--- config.mk ---
export PLATFORM = ihp-sg13g2
export DESIGN_NAME = serial_adder_flat
export DESIGN_NICKNAME = d
export VERILOG_FILES = /design/src/rtl/serial_adder_pkg.sv /design/src/rtl/serial_adder_if.sv /design/src/rtl/fa.sv /design/src/rtl/serial_adder.sv /design/src/flat_wrapper.sv
export SDC_FILE = /design/constraint.sdc
export NUM_CORES = 1
export LEC_CHECK = 0
export BUFFER_PORTS_ARGS = -buffer_cell sg13g2_buf_2
export CAP_MARGIN = 0
export CORE_MARGIN = 24
export CORE_UTILIZATION = 57
export CTS_BUF_LIST = sg13g2_buf_8
export DETAILED_ROUTE_END_ITERATION = 7
export PLACE_DENSITY = 0.83
export SYNTH_ARGS = -nofsm -noshare
export SYNTH_HDL_FRONTEND = slang
export SYNTH_HIERARCHICAL = 1
export SYNTH_SLANG_ARGS = --single-unit
--- constraint.sdc ---
create_clock -name clk -period 1.11 [get_ports clk]
set_input_delay 0 -clock clk [delete_from_list [all_inputs] [get_ports clk]]
set_output_delay 0 -clock clk [all_outputs]
set_load 0.01 [all_outputs]
--- src/rtl/serial_adder_pkg.sv ---
// rtl/serial_adder_pkg.sv - shared types and constants for the bit-serial adder
// Purpose: FSM state encoding and default operand width used by the adder,
//          its interface and the testbench.
package serial_adder_pkg;

  localparam int DEFAULT_WIDTH = 8;

  typedef enum logic [1:0] {
    IDLE = 2'b00,
    RUN  = 2'b01,
    DONE = 2'b10
  } state_t;

endpackage

--- src/rtl/serial_adder_if.sv ---
// rtl/serial_adder_if.sv - operand/result handshake bundle for the bit-serial adder
// Purpose: groups the start/operand inputs and busy/done/result outputs.
// Signals: start, a, b, cin   - driven by the operand producer (master)
//          busy, done, sum, carry - driven by the adder (slave)
interface serial_adder_if #(
  parameter int WIDTH = serial_adder_pkg::DEFAULT_WIDTH
) ();

  logic             start;
  logic [WIDTH-1:0] a;
  logic [WIDTH-1:0] b;
  logic             cin;
  logic             busy;
  logic             done;
  logic [WIDTH-1:0] sum;
  logic             carry;

  modport master (
    output start, a, b, cin,
    input  busy, done, sum, carry
  );

  modport slave (
    input  start, a, b, cin,
    output busy, done, sum, carry
  );

endinterface

--- src/rtl/fa.sv ---
// rtl/fa.sv - one-bit full-adder cell
// Purpose: combinational s = a ^ b ^ ci, co = majority(a, b, ci).
// Ports: a, b, ci (inputs); s, co (outputs).
module fa (
  input  logic a,
  input  logic b,
  input  logic ci,
  output logic s,
  output logic co
);

  assign s  = a ^ b ^ ci;
  assign co = (a & b) | (a & ci) | (b & ci);

endmodule

--- src/rtl/serial_adder.sv ---
// rtl/serial_adder.sv - bit-serial adder, one result bit per clock through a single fa cell
// Purpose: computes {carry, sum} = a + b + cin over WIDTH clocks after start.
// Ports: clk   - rising-edge clock
//        rst_n - asynchronous active-low reset
//        bus   - serial_adder_if slave: start/a/b/cin in, busy/done/sum/carry out
module serial_adder
  import serial_adder_pkg::*;
#(
  parameter int WIDTH = DEFAULT_WIDTH
) (
  input  logic          clk,
  input  logic          rst_n,
  serial_adder_if.slave bus
);

  localparam int CNT_W = $clog2(WIDTH + 1);

  state_t           state;
  logic             busy_q;
  logic             done_q;
  logic [WIDTH-1:0] sum_q;
  logic             carry_q;

  logic [WIDTH-1:0] sa;
  logic [WIDTH-1:0] sb;
  logic [WIDTH-1:0] acc;
  logic [WIDTH-1:0] acc_next;
  logic             creg;
  logic [CNT_W-1:0] cnt;

  logic             s_bit;
  logic             c_bit;
  logic             accept;
  logic             last;

  fa u_fa (
    .a  (sa[0]),
    .b  (sb[0]),
    .ci (creg),
    .s  (s_bit),
    .co (c_bit)
  );

  // New bit enters at the MSB so that after WIDTH shifts bit 0 sits at acc[0].
  // Written as shift-then-overwrite so WIDTH = 1 needs no special slice.
  always_comb begin
    acc_next            = acc >> 1;
    acc_next[WIDTH-1]   = s_bit;
  end

  // A start in DONE is accepted just like in IDLE; in RUN it is ignored.
  assign accept = bus.start && ((state == IDLE) || (state == DONE));
  assign last   = (state == RUN) && (cnt == CNT_W'(WIDTH - 1));

  // FSM with registered handshake outputs
  always_ff @(posedge clk or negedge rst_n) begin
    if (!rst_n) begin
      state  <= IDLE;
      busy_q <= 1'b0;
      done_q <= 1'b0;
    end else begin
      case (state)
        IDLE: begin
          done_q <= 1'b0;
          if (bus.start) begin
            state  <= RUN;
            busy_q <= 1'b1;
          end
        end
        RUN: begin
          if (last) begin
            state  <= DONE;
            busy_q <= 1'b0;
            done_q <= 1'b1;
          end
        end
        DONE: begin
          done_q <= 1'b0;
          if (bus.start) begin
            state  <= RUN;
            busy_q <= 1'b1;
          end else begin
            state  <= IDLE;
          end
        end
        default: begin
          state  <= IDLE;
          busy_q <= 1'b0;
          done_q <= 1'b0;
        end
      endcase
    end
  end

  // Operand shift registers, partial-sum accumulator, running carry and bit counter
  always_ff @(posedge clk or negedge rst_n) begin
    if (!rst_n) begin
      sa   <= '0;
      sb   <= '0;
      acc  <= '0;
      creg <= 1'b0;
      cnt  <= '0;
    end else if (accept) begin
      sa   <= bus.a;
      sb   <= bus.b;
      creg <= bus.cin;
      cnt  <= '0;
    end else if (state == RUN) begin
      sa   <= sa >> 1;
      sb   <= sb >> 1;
      acc  <= acc_next;
      creg <= c_bit;
      cnt  <= cnt + CNT_W'(1);
    end
  end

  // Result registers change only on the completion edge and hold otherwise
  always_ff @(posedge clk or negedge rst_n) begin
    if (!rst_n) begin
      sum_q   <= '0;
      carry_q <= 1'b0;
    end else if (last) begin
      sum_q   <= acc_next;
      carry_q <= c_bit;
    end
  end

  assign bus.busy  = busy_q;
  assign bus.done  = done_q;
  assign bus.sum   = sum_q;
  assign bus.carry = carry_q;

endmodule

--- src/flat_wrapper.sv ---
// flat-port wrapper written by rule: the top's interface ports become plain ports
module serial_adder_flat import serial_adder_pkg::*;
#(
  parameter int WIDTH = DEFAULT_WIDTH
)
  (clk, rst_n, bus_start, bus_a, bus_b, bus_cin, bus_busy, bus_done, bus_sum, bus_carry);
  serial_adder_if #(.WIDTH(WIDTH)) bus_i ();
  input  logic clk;
  input  logic rst_n;
  input wire logic [$bits(bus_i.start)-1:0] bus_start;
  input wire logic [$bits(bus_i.a)-1:0] bus_a;
  input wire logic [$bits(bus_i.b)-1:0] bus_b;
  input wire logic [$bits(bus_i.cin)-1:0] bus_cin;
  output wire logic [$bits(bus_i.busy)-1:0] bus_busy;
  output wire logic [$bits(bus_i.done)-1:0] bus_done;
  output wire logic [$bits(bus_i.sum)-1:0] bus_sum;
  output wire logic [$bits(bus_i.carry)-1:0] bus_carry;
  assign bus_i.start = bus_start;
  assign bus_i.a = bus_a;
  assign bus_i.b = bus_b;
  assign bus_i.cin = bus_cin;
  assign bus_busy = bus_i.busy;
  assign bus_done = bus_i.done;
  assign bus_sum = bus_i.sum;
  assign bus_carry = bus_i.carry;
  serial_adder #(.WIDTH(WIDTH)) u_core (.clk(clk), .rst_n(rst_n), .bus(bus_i));
endmodule
# Word level (Yosys, flattened, before mapping)
# Index checks and enable logic that the tools add are counted.
dict set report word_totals {
  regBits 42
  input_bits 20
  output_inout_bits 11
  elab_cells 51
}
dict set report classes {
  add_sub_neg 1
  n_eq_ne 6
  n_mux 17
  n_bitwise 8
  n_reduce_logical 9
}
# op count
set op_table {}
lappend op_table {{8-bit 2-to-1 mux} 4}
lappend op_table {{4-bit 2-to-1 mux} 2}
lappend op_table {{1-bit 2-to-1 mux} 7}
lappend op_table {{2-bit case mux with 3 select lines} 1}
lappend op_table {{2-bit AND reduction} 3}
lappend op_table {{4-bit by 1-bit adder with 4-bit output (second input constant)} 1}
lappend op_table {{4-bit by 3-bit == test with 1-bit output (second input constant)} 1}
lappend op_table {{2-bit 2-to-1 mux} 2}
lappend op_table {{2-bit by 1-bit != test with 1-bit output (second input constant)} 2}
lappend op_table {{1-bit bitwise AND} 3}
lappend op_table {{2-bit by 1-bit == test with 1-bit output (second input constant)} 1}
lappend op_table {{2-bit == test (second input constant)} 1}
lappend op_table {{1-bit logical AND} 2}
lappend op_table {{2-bit zero test} 1}
lappend op_table {{2-bit != test (second input constant)} 1}
lappend op_table {{1-bit bitwise OR} 2}
lappend op_table {{1-bit case mux with 2 select lines} 1}
lappend op_table {{2-bit nonzero test} 1}
lappend op_table {{2-bit OR reduction} 1}
lappend op_table {{1-bit XOR} 2}
lappend op_table {{1-bit logical OR} 1}
lappend op_table {{1-bit NOT} 1}

# Depth between registers and ports, before layout
# Gate-level depths: netlist of the first run.
dict set report logic_depth {
  ltp_word 5
  mapped_depth 5
  mapped_depth_nobuf 4
}

# Hierarchy
# The synthesis of the first run kept the hierarchy.
# mod instances cells_per_inst area_each_um2 seq_area_each_um2
set modules_own_cells {}
lappend modules_own_cells {serial_adder 1 131 3196.9 2008.5}
lappend modules_own_cells {fa 1 5 52.6 0.0}

# Worst setup path after synthesis of the first run
# OpenSTA, ideal clock, no wires.
dict set report synth_timing {
  kind {register to register}
  start {register u_core.state[0]}
  end {register u_core.sum_q[7] (netlist: u_core/bus.sum[7])}
  setup_ps 122
  t_arrival_ps 792
  t_required_ps 988
  setup_slack_ps 196
  stages_incl_launch_ff 6
  path_buffers 2
  period_less_slack_ps 914
  cell_sequence {dfrbpq_1 nand2b_1 buf_4 nor3_2 buf_8 mux2_1}
}
dict set report synth_via {
  elab_chain_cells 2
}
# element line
set synth_rtl {}
lappend synth_rtl {{start: declaration} serial_adder.sv:18} ;# state_t state;
lappend synth_rtl {{start signal: assignment} serial_adder.sv:58} ;# state <= IDLE;
lappend synth_rtl {{start signal: assignment} serial_adder.sv:66} ;# state <= RUN;
lappend synth_rtl {{start signal: assignment} serial_adder.sv:72} ;# state <= DONE;
lappend synth_rtl {{2-bit by 1-bit == test with 1-bit output} serial_adder.sv:53} ;# assign last = (state == RUN) && (cnt == CNT_W'(WIDTH - 1));
lappend synth_rtl {{1-bit logical AND} serial_adder.sv:53}
lappend synth_rtl {{end signal: assignment} serial_adder.sv:123} ;# sum_q <= acc_next;
lappend synth_rtl {{end: declaration} serial_adder.sv:21} ;# logic [WIDTH-1:0] sum_q;
# Every way passes these cells.
# A chain may end at the register's enable or synchronous reset.

# Worst setup path in the final report of the first run
dict set report layout_timing {
  start {register u_core.state[0]}
  end {register u_core.sum_q[2] (netlist: u_core/bus.sum[2])}
}
# The elaborated chain is that of the path after synthesis.

==> results of run 1 <==
Yosys cell counts:
| cell type | count | share of area, % |
|---|---|---|
| a21o_1 | 2 | 0.78 |
| a21oi_1 | 4 | 1.1 |
| a22oi_1 | 2 | 0.67 |
| and2_1 | 1 | 0.28 |
| buf_2 | 5 | 1.4 |
| buf_4 | 1 | 0.45 |
| buf_8 | 1 | 0.73 |
| dfrbpq_1 | 41 | 62 |
| inv_1 | 1 | 0.17 |
| mux2_1 | 38 | 21 |
| nand2_1 | 7 | 1.6 |
| nand2b_1 | 2 | 0.56 |
| nand3_1 | 3 | 0.84 |
| nand3b_1 | 1 | 0.39 |
| nor2_1 | 9 | 2.0 |
| nor2b_1 | 3 | 0.84 |
| nor3_1 | 4 | 1.1 |
| nor3_2 | 1 | 0.50 |
| o21ai_1 | 4 | 1.1 |
| or2_1 | 1 | 0.28 |
| or3_1 | 1 | 0.39 |
| xnor2_1 | 4 | 1.8 |
worst min-delay path: stages:
cell and delay, ns:
buf_2 0.06, nand2_1 0.03, a21oi_1 0.05
what timing repair did:
item	in CTS	in global routing
endpoints found under the setup margin	0	1
setup buffers	0	0
resized for setup	0	1
final cells by class:
cell class | count | area (um^2)
Clock inverter | 7 | 38.1
Timing Repair Buffer | 50 | 432
Clock buffer | 9 | 212
Multi-Input combinational cell | 87 | 1150
Inverter | 1 | 5.44
Fill cell | 239 | 1560
Sequential cell | 41 | 2010
layer usage:
metal | up-vias | global-route usage, % | wire [um]
Metal5 | - | 0 | 0
Metal4 | 0 | 0 | 51
Metal3 | 10 | 7.74 | 2190
Metal2 | 531 | 12.7 | 2940
Metal1 | 628 | - | -
report_power, final:
group	internal, mW	total, mW	switching (mW)
sequential	2.91	3.17	0.261
combinational	0.827	1.40	0.571
clock	0.614	0.996	0.382
cells by family after synthesis:
family / share of synthesized area, %
AND/OR/NAND/NOR: 8.77
buffers and inverters: 2.74
multiplexers: 21.2
XOR/XNOR: 1.79
flip-flops: 61.8
AO/OA/AOI/OAI: 3.68
flip-flops by register name, indices dropped and copies added, names as in the netlist, 2 cells and up:
signal,cells
u_core/bus.sum,8
u_core/sa,8
u_core/sb,8
u_core/acc,7
u_core/cnt,4
u_core/state,2
final timing paths:
| path | from | end | slack, ns |
|---|---|---|---|
| setup / recovery | u_core/state[0] | u_core/bus.sum[2] | 0.08 |
| setup reg to reg | u_core/state[0] | u_core/bus.sum[2] | 0.08 |
| max in group asynchronous | rst_n | u_core/sb[4] | 0.62 |
| min in group asynchronous | rst_n | u_core/acc[7] | 0.06 |
| hold / removal | bus_b[7] | u_core/sb[7] | 0.01 |
| hold reg to reg | u_core/bus.done | u_core/bus.done | 0.31 |
through the flow:
stage / instance area (um^2) / hold slack, ns / setup WS (ns)
global route: 3850 / 0.0117 / 0.0103
finish: 3850 / 0.0108 / 0.0842
detailed placement: 3600 / 0.182 / 0.0847
CTS: 3850 / 0.00257 / 0.0689
floorplan: 3250 / 0.0970 / 0.196
global placement: 3600 / 0.174 / 0.123
==> key figures, run 1 <==
Placed design
  – Placed Cells incl. Taps: 179
  – Routability cong.: 0.496
  – Port bufs: 30
  – Dpl hpwl: 4010 um

Yosys
  – Synth Register Bits: 41
  – Sequential share of the synthesized area: 61.8%
  – Syn_area_per_cell: around 24 um^2
  – Mapped Area: between 0.003 and 0.004 mm^2
  – YS warnings: 5
  – Count of mapped cells out of synthesis: roughly 140
  – Synthesized Nets: 156
  – Number of library cell types mapped by synthesis: 22

Timing
  – Total negative slack: 0 ns
  – RSZ-0062 raised after global routing: no
  – Slew headroom: 86.6%
  – Max-fanout violation count: 0
  – Maximum clock rate: 975 MHz
  – Max Clock Skew: 0.00174 ns
  – Final Hold Vio Count: 0
  – Crit share post-route: 92.4%
  – Tmin final: 1.03 ns
  – Worst-Margin Slew: 0.336 ns
  – Final Setup Violations: 0
  – Slew Limit Fails: 0

Global routing
  – First-pass GRT wire length: 8300 um
  – Initial antenna violation count: 0
  – GRT Total Usage: under 10%
  – Largest net degree at the start of global routing: 9
  – Vias in the first global route: 1290
  – GRT overflow: 0

Floorplanning
  – Die area: 0.0153 mm^2
  – DIE HEIGHT: roughly 120 um
  – Core Area: 0.00541 mm^2
  – Top Ports: 31
  – N_taps: 0
  – Die X: about 120 um
  – Rows: 19
  – Initial Utilization: 60.0%

Clocking
  – CTS tree: done
  – H-tree levels: 3
  – Clk Latency, worst-skew pair: 0.17 ns
  – Root Buffer Master: buf_8
  – Cts hold-fix bufs: 0
  – CTS buffer count: 9
  – Clk sinks: 41
  – Deepest clock path buffer count: 2
  – Worst-path clk slew: 0.03 ns

Critical path
  – Worst setup EP type: flop
  – Critical path depth: 4
  – Crit-path cells: nand2b_1, nor3_2, buf_2, mux2_1
  – Top Family by Delay on Critical Path: simple AND/OR/NAND/NOR gates
  – Startpoint Class: flop
  – Worst Path Class, Setup: flop to flop
  – CP Data Required Time: 1.16 ns
  – CP Buf/Inv Count: 1
  – CP arrival: roughly 1.1 ns
  – Worst path max stage delay: 0.23 ns
  – Worst Path Max Fanout: 6
  – Critical-path cell with the highest stage delay: dfrbpq_1
  – Reg2reg path depth: 4

Detailed routing
  – DRT Wirelength: 5180 um
  – Initial DRC count: 42
  – Via-per-instance ratio: 5.99
  – DRT Pass-1 Iters: 4
  – Via Count: ~1200
  – Routed Antenna Nets: 0
  – Drt drc: 0
  – Average wire per standard cell: 26.6 um

Power
  – IR drop worst, VDD: between 15 and 20 mV
  – Final Total Pwr: 5.56 mW
  – Lkg Pwr: 125 nW
  – Pwr Density: 1440 mW/mm^2

Min path
  – Cells on Worst Hold Path: 3
  – Hold/Removal Path Class: input port to flop

Finish
  – Ant diodes: 0
  – Fin cells: 195
  – Area growth from synthesis to layout: 18.4%
  – Layout Utilization: roughly 71%
  – Share of cells above drive strength 1: between 20% and 30%
  – Most common cell after layout, fill and taps aside: dfrbpq_1
  – Nets: between 200 and 250
  – Most frequent cells in the layout: 41 x dfrbpq_1, 38 x mux2_1, 34 x buf_2

Run
  – Max-cap violations: 0

Status
  – Status: finished, final reports clean
Note: power is estimated with default switching activity, not from simulation.
==> run 2, diff against run 1 <==
--- a/config.mk
+++ b/config.mk
@@ -7,12 +7,12 @@
 export LEC_CHECK = 0
 export BUFFER_PORTS_ARGS = -buffer_cell sg13g2_buf_2
 export CAP_MARGIN = 0
+export CORE_ASPECT_RATIO = 1.4
 export CORE_MARGIN = 24
-export CORE_UTILIZATION = 57
+export CORE_UTILIZATION = 56
 export CTS_BUF_LIST = sg13g2_buf_8
 export DETAILED_ROUTE_END_ITERATION = 7
-export PLACE_DENSITY = 0.83
+export PLACE_DENSITY = 0.82
 export SYNTH_ARGS = -nofsm -noshare
 export SYNTH_HDL_FRONTEND = slang
-export SYNTH_HIERARCHICAL = 1
 export SYNTH_SLANG_ARGS = --single-unit
==> key figures, run 2 <==
Timing
  – Final Hold Vio Count: 0
  – Slew Limit Fails: 0
  – Slew headroom: 89.2%
  – Crit share post-route: 94.1%
  – Worst-Margin Slew: between 0.2 and 0.3 ns
  – Max Clock Skew: between 0.002 and 0.0025 ns
  – Tmin final: 1.04 ns
  – Maximum clock rate: 957 MHz
  – RSZ-0062 raised after global routing: no
  – Worst hold margin: 0.0343 ns
  – Total negative slack: 0 ns
  – Max-fanout violation count: 0
  – Final Setup Violations: 0

Clocking
  – CTS buffer count: 9
  – Clk Latency, worst-skew pair: 0.17 ns
  – H-tree levels: 3
  – Deepest clock path buffer count: 2
  – Clk sinks: 41
  – Root Buffer Master: buf_8
  – Worst-path clk slew: 0.03 ns
  – CTS tree: done
  – Cts hold-fix bufs: 1
  – CTS resizes: 0
  – Postcts setup bufs: 0

Yosys
  – Count leader, synth: dfrbpq_1
  – Sequential share of the synthesized area: 64.0%
  – Synth top area share: between 60% and 70%
  – Number of library cell types mapped by synthesis: 24
  – Synth Register Bits: a little over 40
  – Synthesized Nets: approximately 170
  – Top post-synthesis cells by count: 41 x dfrbpq_1, 21 x o21ai_1, 16 x inv_1, 15 x mux2_1, 14 x a22oi_1
  – Count of mapped cells out of synthesis: 149
  – Post-synth top flop: dfrbpq_1
  – Mapped Area: 0.00314 mm^2
  – Syn_area_per_cell: 21.1 um^2
  – YS warnings: 1
  – Synth top area cells: dfrbpq_1 64%, mux2_1 8.7%, o21ai_1 6.1%
  – Synth area leader: dfrbpq_1

Global routing
  – Metal3 global-route usage: 7.40%
  – Initial antenna violation count: 0
  – Largest net degree at the start of global routing: 9
  – Vias in the first global route: 1291
  – Gr busiest metal: Metal2
  – Grt Metal4 use: 0%
  – First-pass GRT wire length: 8370 um
  – Metal2 Usage GRT: 14.6%
  – GRT Total Usage: 5.25%
  – GRT overflow: 0

Critical path
  – Worst path max stage delay: 0.29 ns
  – CP Buf/Inv Count: 1
  – Worst Path Max Fanout: 8
  – CP arrival: 1.08 ns
  – Startpoint Class: flop
  – Crit-path cells: nor2b_1, buf_1, a22oi_1, o21ai_1
  – Worst Path Class, Setup: flop to flop
  – Critical-path cell with the highest stage delay: nor2b_1
  – CP Data Required Time: 1.14 ns
  – Worst setup EP type: flop
  – Top Family by Delay on Critical Path: simple AND/OR/NAND/NOR gates

Finish
  – Nets: 226
  – Area growth from synthesis to layout: 20.9%
  – Most frequent cells in the layout: 41 x dfrbpq_1, 35 x buf_2, 23 x inv_1
  – Ant diodes: 0
  – Most common cell after layout, fill and taps aside: dfrbpq_1
  – Fill cell count: 228
  – Share of cells above drive strength 1: 22.7%

Detailed routing
  – DRT Wirelength: 5210 um
  – Initial DRC count: 78
  – Via Count: 1251
  – DRT Pass-1 Iters: 4
  – Average wire per standard cell: 24.7 um
  – Routed Antenna Nets: 0
  – Via-per-instance ratio: 5.93
  – Drt drc: 0

Placed design
  – Port bufs: 30
  – Routability cong.: slightly below 0.5
  – Dpl hpwl: 4060 um

Floorplanning
  – N_taps: 0
  – Core Area: approximately 0.0052 mm^2
  – Die X: 111 um
  – DIE HEIGHT: 137 um
  – Top Ports: 31
  – Rows: 22
  – Die area: 0.0152 mm^2
  – Initial Utilization: 60.1%

Power
  – Lkg Pwr: 116 nW
  – Pwr Density: between 1000 and 1500 mW/mm^2
  – IR drop worst, VDD: about 16 mV

Run
  – Max-cap violations: 0

Status
  – Status: finished, final reports clean

Min path
  – Hold/Removal Path Class: input port to flop
run 2: final cells by class:
class                           instances  area, um^2  area share, %
Clock buffer                            9         212           5.59
Multi-Input combinational cell         85         969           25.5
Clock inverter                          7        38.1           1.00
Timing Repair Buffer                   53         483           12.7
Inverter                               16        87.1           2.29
Sequential cell                        41        2010           52.9
run 2: worst register-to-register path, stage delays in order, from the launching register on:
cell and delay (ns):
dfrbpq_1 0.23, nor2b_1 0.29, buf_1 0.23, a22oi_1 0.11, o21ai_1 0.06
run 2: cells by family after synthesis:
kind of cell	after synthesis	share of synthesized area (%)
xor gates and xnor gates	4	1.85
AOI/OAI and AO/OA	39	12.3
DFF	41	64.0
muxes	16	9.30
buffers and inverters	23	5.20
and+or+nand+nor	26	7.40
run 2: final timing paths:
check	from	slack (ns)	end	depth (start not counted)
max	u_core.state[0]	0.07	u_core.sa[2]	4
min	bus_cin	0.03	u_core.creg	3
max reg2reg	u_core.state[0]	0.07	u_core.sa[2]	4
min reg2reg	u_core.sb[4]	0.30	u_core.sb[4]	2
max in group asynchronous	rst_n	0.69	u_core.bus.carry	3
min in group asynchronous	rst_n	0.05	u_core.sb[7]	1
run 2: per-stage QoR:
| step | area, um^2 | cells | util, % | setup WS [ns] | power, mW |
|---|---|---|---|---|---|
| 2_1_floorplan | 3140 | 149 | - | 0.190 | 3.98 |
| 3_3_place_gp | 3510 | 193 | 67.2 | 0.124 | 4.37 |
| 3_5_place_dp | 3510 | 193 | 67.2 | 0.0705 | 4.45 |
| 4_1_cts | 3780 | 210 | 72.3 | 0.0638 | 5.45 |
| 5_1_grt | 3800 | 211 | 72.6 | 0.00336 | 5.72 |
| 6_report | 3800 | 211 | 72.6 | 0.0654 | 5.41 |
run 2: per-layer routing:
layer / part of all wire, % / wire length, um
Metal2: 55 / 2860
Metal3: 43 / 2230
Metal4: 2.2 / 117
Metal5: 0 / 0
run 2: where the power goes:
part | total [mW] | switching [mW] | internal [mW]
sequential | 3.18 | 0.267 | 2.91
clock | 0.987 | 0.373 | 0.614
combinational | 1.25 | 0.604 | 0.643
==> run 3, diff against run 2 <==
--- a/config.mk
+++ b/config.mk
@@ -9,10 +9,11 @@
 export CAP_MARGIN = 0
 export CORE_ASPECT_RATIO = 1.4
 export CORE_MARGIN = 24
-export CORE_UTILIZATION = 56
+export CORE_UTILIZATION = 57
 export CTS_BUF_LIST = sg13g2_buf_8
 export DETAILED_ROUTE_END_ITERATION = 7
-export PLACE_DENSITY = 0.82
+export PLACE_DENSITY = 0.83
 export SYNTH_ARGS = -nofsm -noshare
 export SYNTH_HDL_FRONTEND = slang
+export SYNTH_HIERARCHICAL = 1
 export SYNTH_SLANG_ARGS = --single-unit
==> key figures, run 3 (same netlist as run 1, synthesis figures left out) <==
Critical path
  – CP arrival: ~1.1 ns
  – Critical path origin: u_core/cnt[0]
  – Startpoint Class: flop
  – Reg2reg path depth: 4
  – Worst Path Class, Setup: flop to flop
  – CP Data Required Time: between 1 and 1.5 ns
  – FF-to-FF Start: u_core/cnt[0]
  – Worst Path Max Fanout: 6
  – RR Endpoint: u_core/bus.sum[1]
  – R2R Setup Slk: 0.11 ns
  – Worst setup EP type: flop

Detailed routing
  – DRT Pass-1 Iters: 4
  – DRT Wirelength: around 5200 um
  – Drt drc: 0
  – Routed Antenna Nets: 0
  – Initial DRC count: 89
  – Via Count: roughly 1100
  – Via-per-instance ratio: 5.85
  – Average wire per standard cell: 26.4 um

Timing
  – Crit share post-route: between 80% and 90%
  – Worst hold margin: 0.00780 ns
  – Slew Limit Fails: 0
  – Total negative slack: 0 ns
  – Final worst slack: 0.113 ns
  – Slew headroom: 88.3%
  – Worst-Margin Slew: slightly below 0.3 ns
  – RSZ-0062 raised after global routing: no
  – Final Setup Violations: 0
  – Tmin final: 0.997 ns
  – Max-fanout violation count: 0
  – Max Clock Skew: 0.00131 ns
  – Final Hold Vio Count: 0
  – Maximum clock rate: 1000 MHz

Power
  – Sw Ratio: ~22%
  – Clk pwr share: 17.9%
  – Lkg Pwr: between 100 and 150 nW
  – Combinational power share: 25.1%
  – IR drop worst, VDD: 11.9 mV
  – Psw: 1.20 mW
  – Internal power: 4.35 mW
  – Final Total Pwr: 5.54 mW
  – Pwr Density: ~1400 mW/mm^2
  – Flop pwr share: 57.0%

Global routing
  – GRT overflow: 0
  – Metal3 global-route usage: 7.80%
  – Initial antenna violation count: 0
  – Grt Metal4 use: 0%
  – Vias in the first global route: between 1000 and 1500
  – GRT Total Usage: approximately 5.0%
  – Gr busiest metal: Metal2
  – Metal2 Usage GRT: 12.8%
  – First-pass GRT wire length: 8270 um
  – Largest net degree at the start of global routing: 9

Clocking
  – CTS tree: done
  – Postcts setup bufs: 0
  – Worst-path clk slew: 0.03 ns
  – CTS buffer count: 9
  – Clk sinks: 41
  – CTS resizes: 0
  – Deepest clock path buffer count: 2
  – Cts hold-fix bufs: 0
  – Clk Latency, worst-skew pair: between 0.15 and 0.2 ns
  – H-tree levels: 3
  – Root Buffer Master: buf_8

Finish
  – Area growth from synthesis to layout: 18.4%
  – Nets: about 210
  – Most common cell after layout, fill and taps aside: dfrbpq_1
  – Final instance area: between 0.003 and 0.004 mm^2
  – Most frequent cells in the layout: 41 x dfrbpq_1, 38 x mux2_1, 34 x buf_2
  – Ant diodes: 0
  – Share of cells above drive strength 1: 22.4%
  – Layout Utilization: 73.0%
  – Fin cells: 196

Floorplanning
  – N_taps: 0
  – DIE HEIGHT: 137 um
  – Die area: 0.0154 mm^2
  – Top Ports: 31
  – Initial Utilization: about three fifths
  – Die X: around 110 um
  – Core Area: 0.00527 mm^2
  – Rows: 22

Min path
  – Cells on Worst Hold Path: 3
  – Worst Hold End: u_core/sb[7]
  – Hold Path Origin: bus_b[7]
  – Hold/Removal Path Class: input port to flop

Placed design
  – Dpl hpwl: 4040 um
  – Port bufs: 30
  – DP Area: 0.00360 mm^2
  – Routability cong.: 0.503
  – DP Worst Slack: 0.132 ns
  – Placed Cells incl. Taps: 180

Run
  – Max-cap violations: 0

Status
  – Status: finished, final reports clean
-- run 3: power groups by stage --
stage	registers, mW	logic (mW)	clock network, mW
floorplan	3.14	1.01	0
global placement	3.16	1.36	0
detailed placement	3.18	1.40	0
CTS	3.17	1.41	1.01
global route	3.22	1.55	1.08
finish	3.16	1.39	0.993
-- run 3: worst max path at each step --
| stage | end | slack (ns) | cells after the start |
|---|---|---|---|
| floorplan | u_core/bus.sum[7] | 0.20 | 5 |
| global placement | u_core/bus.sum[7] | 0.19 | 4 |
| detailed placement | u_core/bus.sum[1] | 0.13 | 4 |
| CTS | u_core/bus.sum[1] | 0.12 | 4 |
| global route | u_core/bus.sum[6] | 0.05 | 4 |
| finish | u_core/bus.sum[1] | 0.11 | 4 |
-- run 3: final cells by class --
cell class | instances | area, um^2
sequential | 41 | 2010
fill | 229 | 1420
multi-input combinational | 87 | 1150
timing repair buffer | 51 | 432
clock buffer | 9 | 212
clock inverter | 7 | 38.1
inverter | 1 | 5.44
-- run 3: layer usage --
metal,vias up,share of wire (%),routed length [um]
Metal5,-,0,0
Metal4,0,1.2,60
Metal1,625,-,-
Metal2,514,57,2960
Metal3,8,42,2160
-- run 3: critical path, cell delays in order, from the launching register on --
cell      delay (ns)
dfrbpq_1        0.22
nand3_1         0.15
nor3_2          0.11
buf_1           0.20
mux2_1          0.20
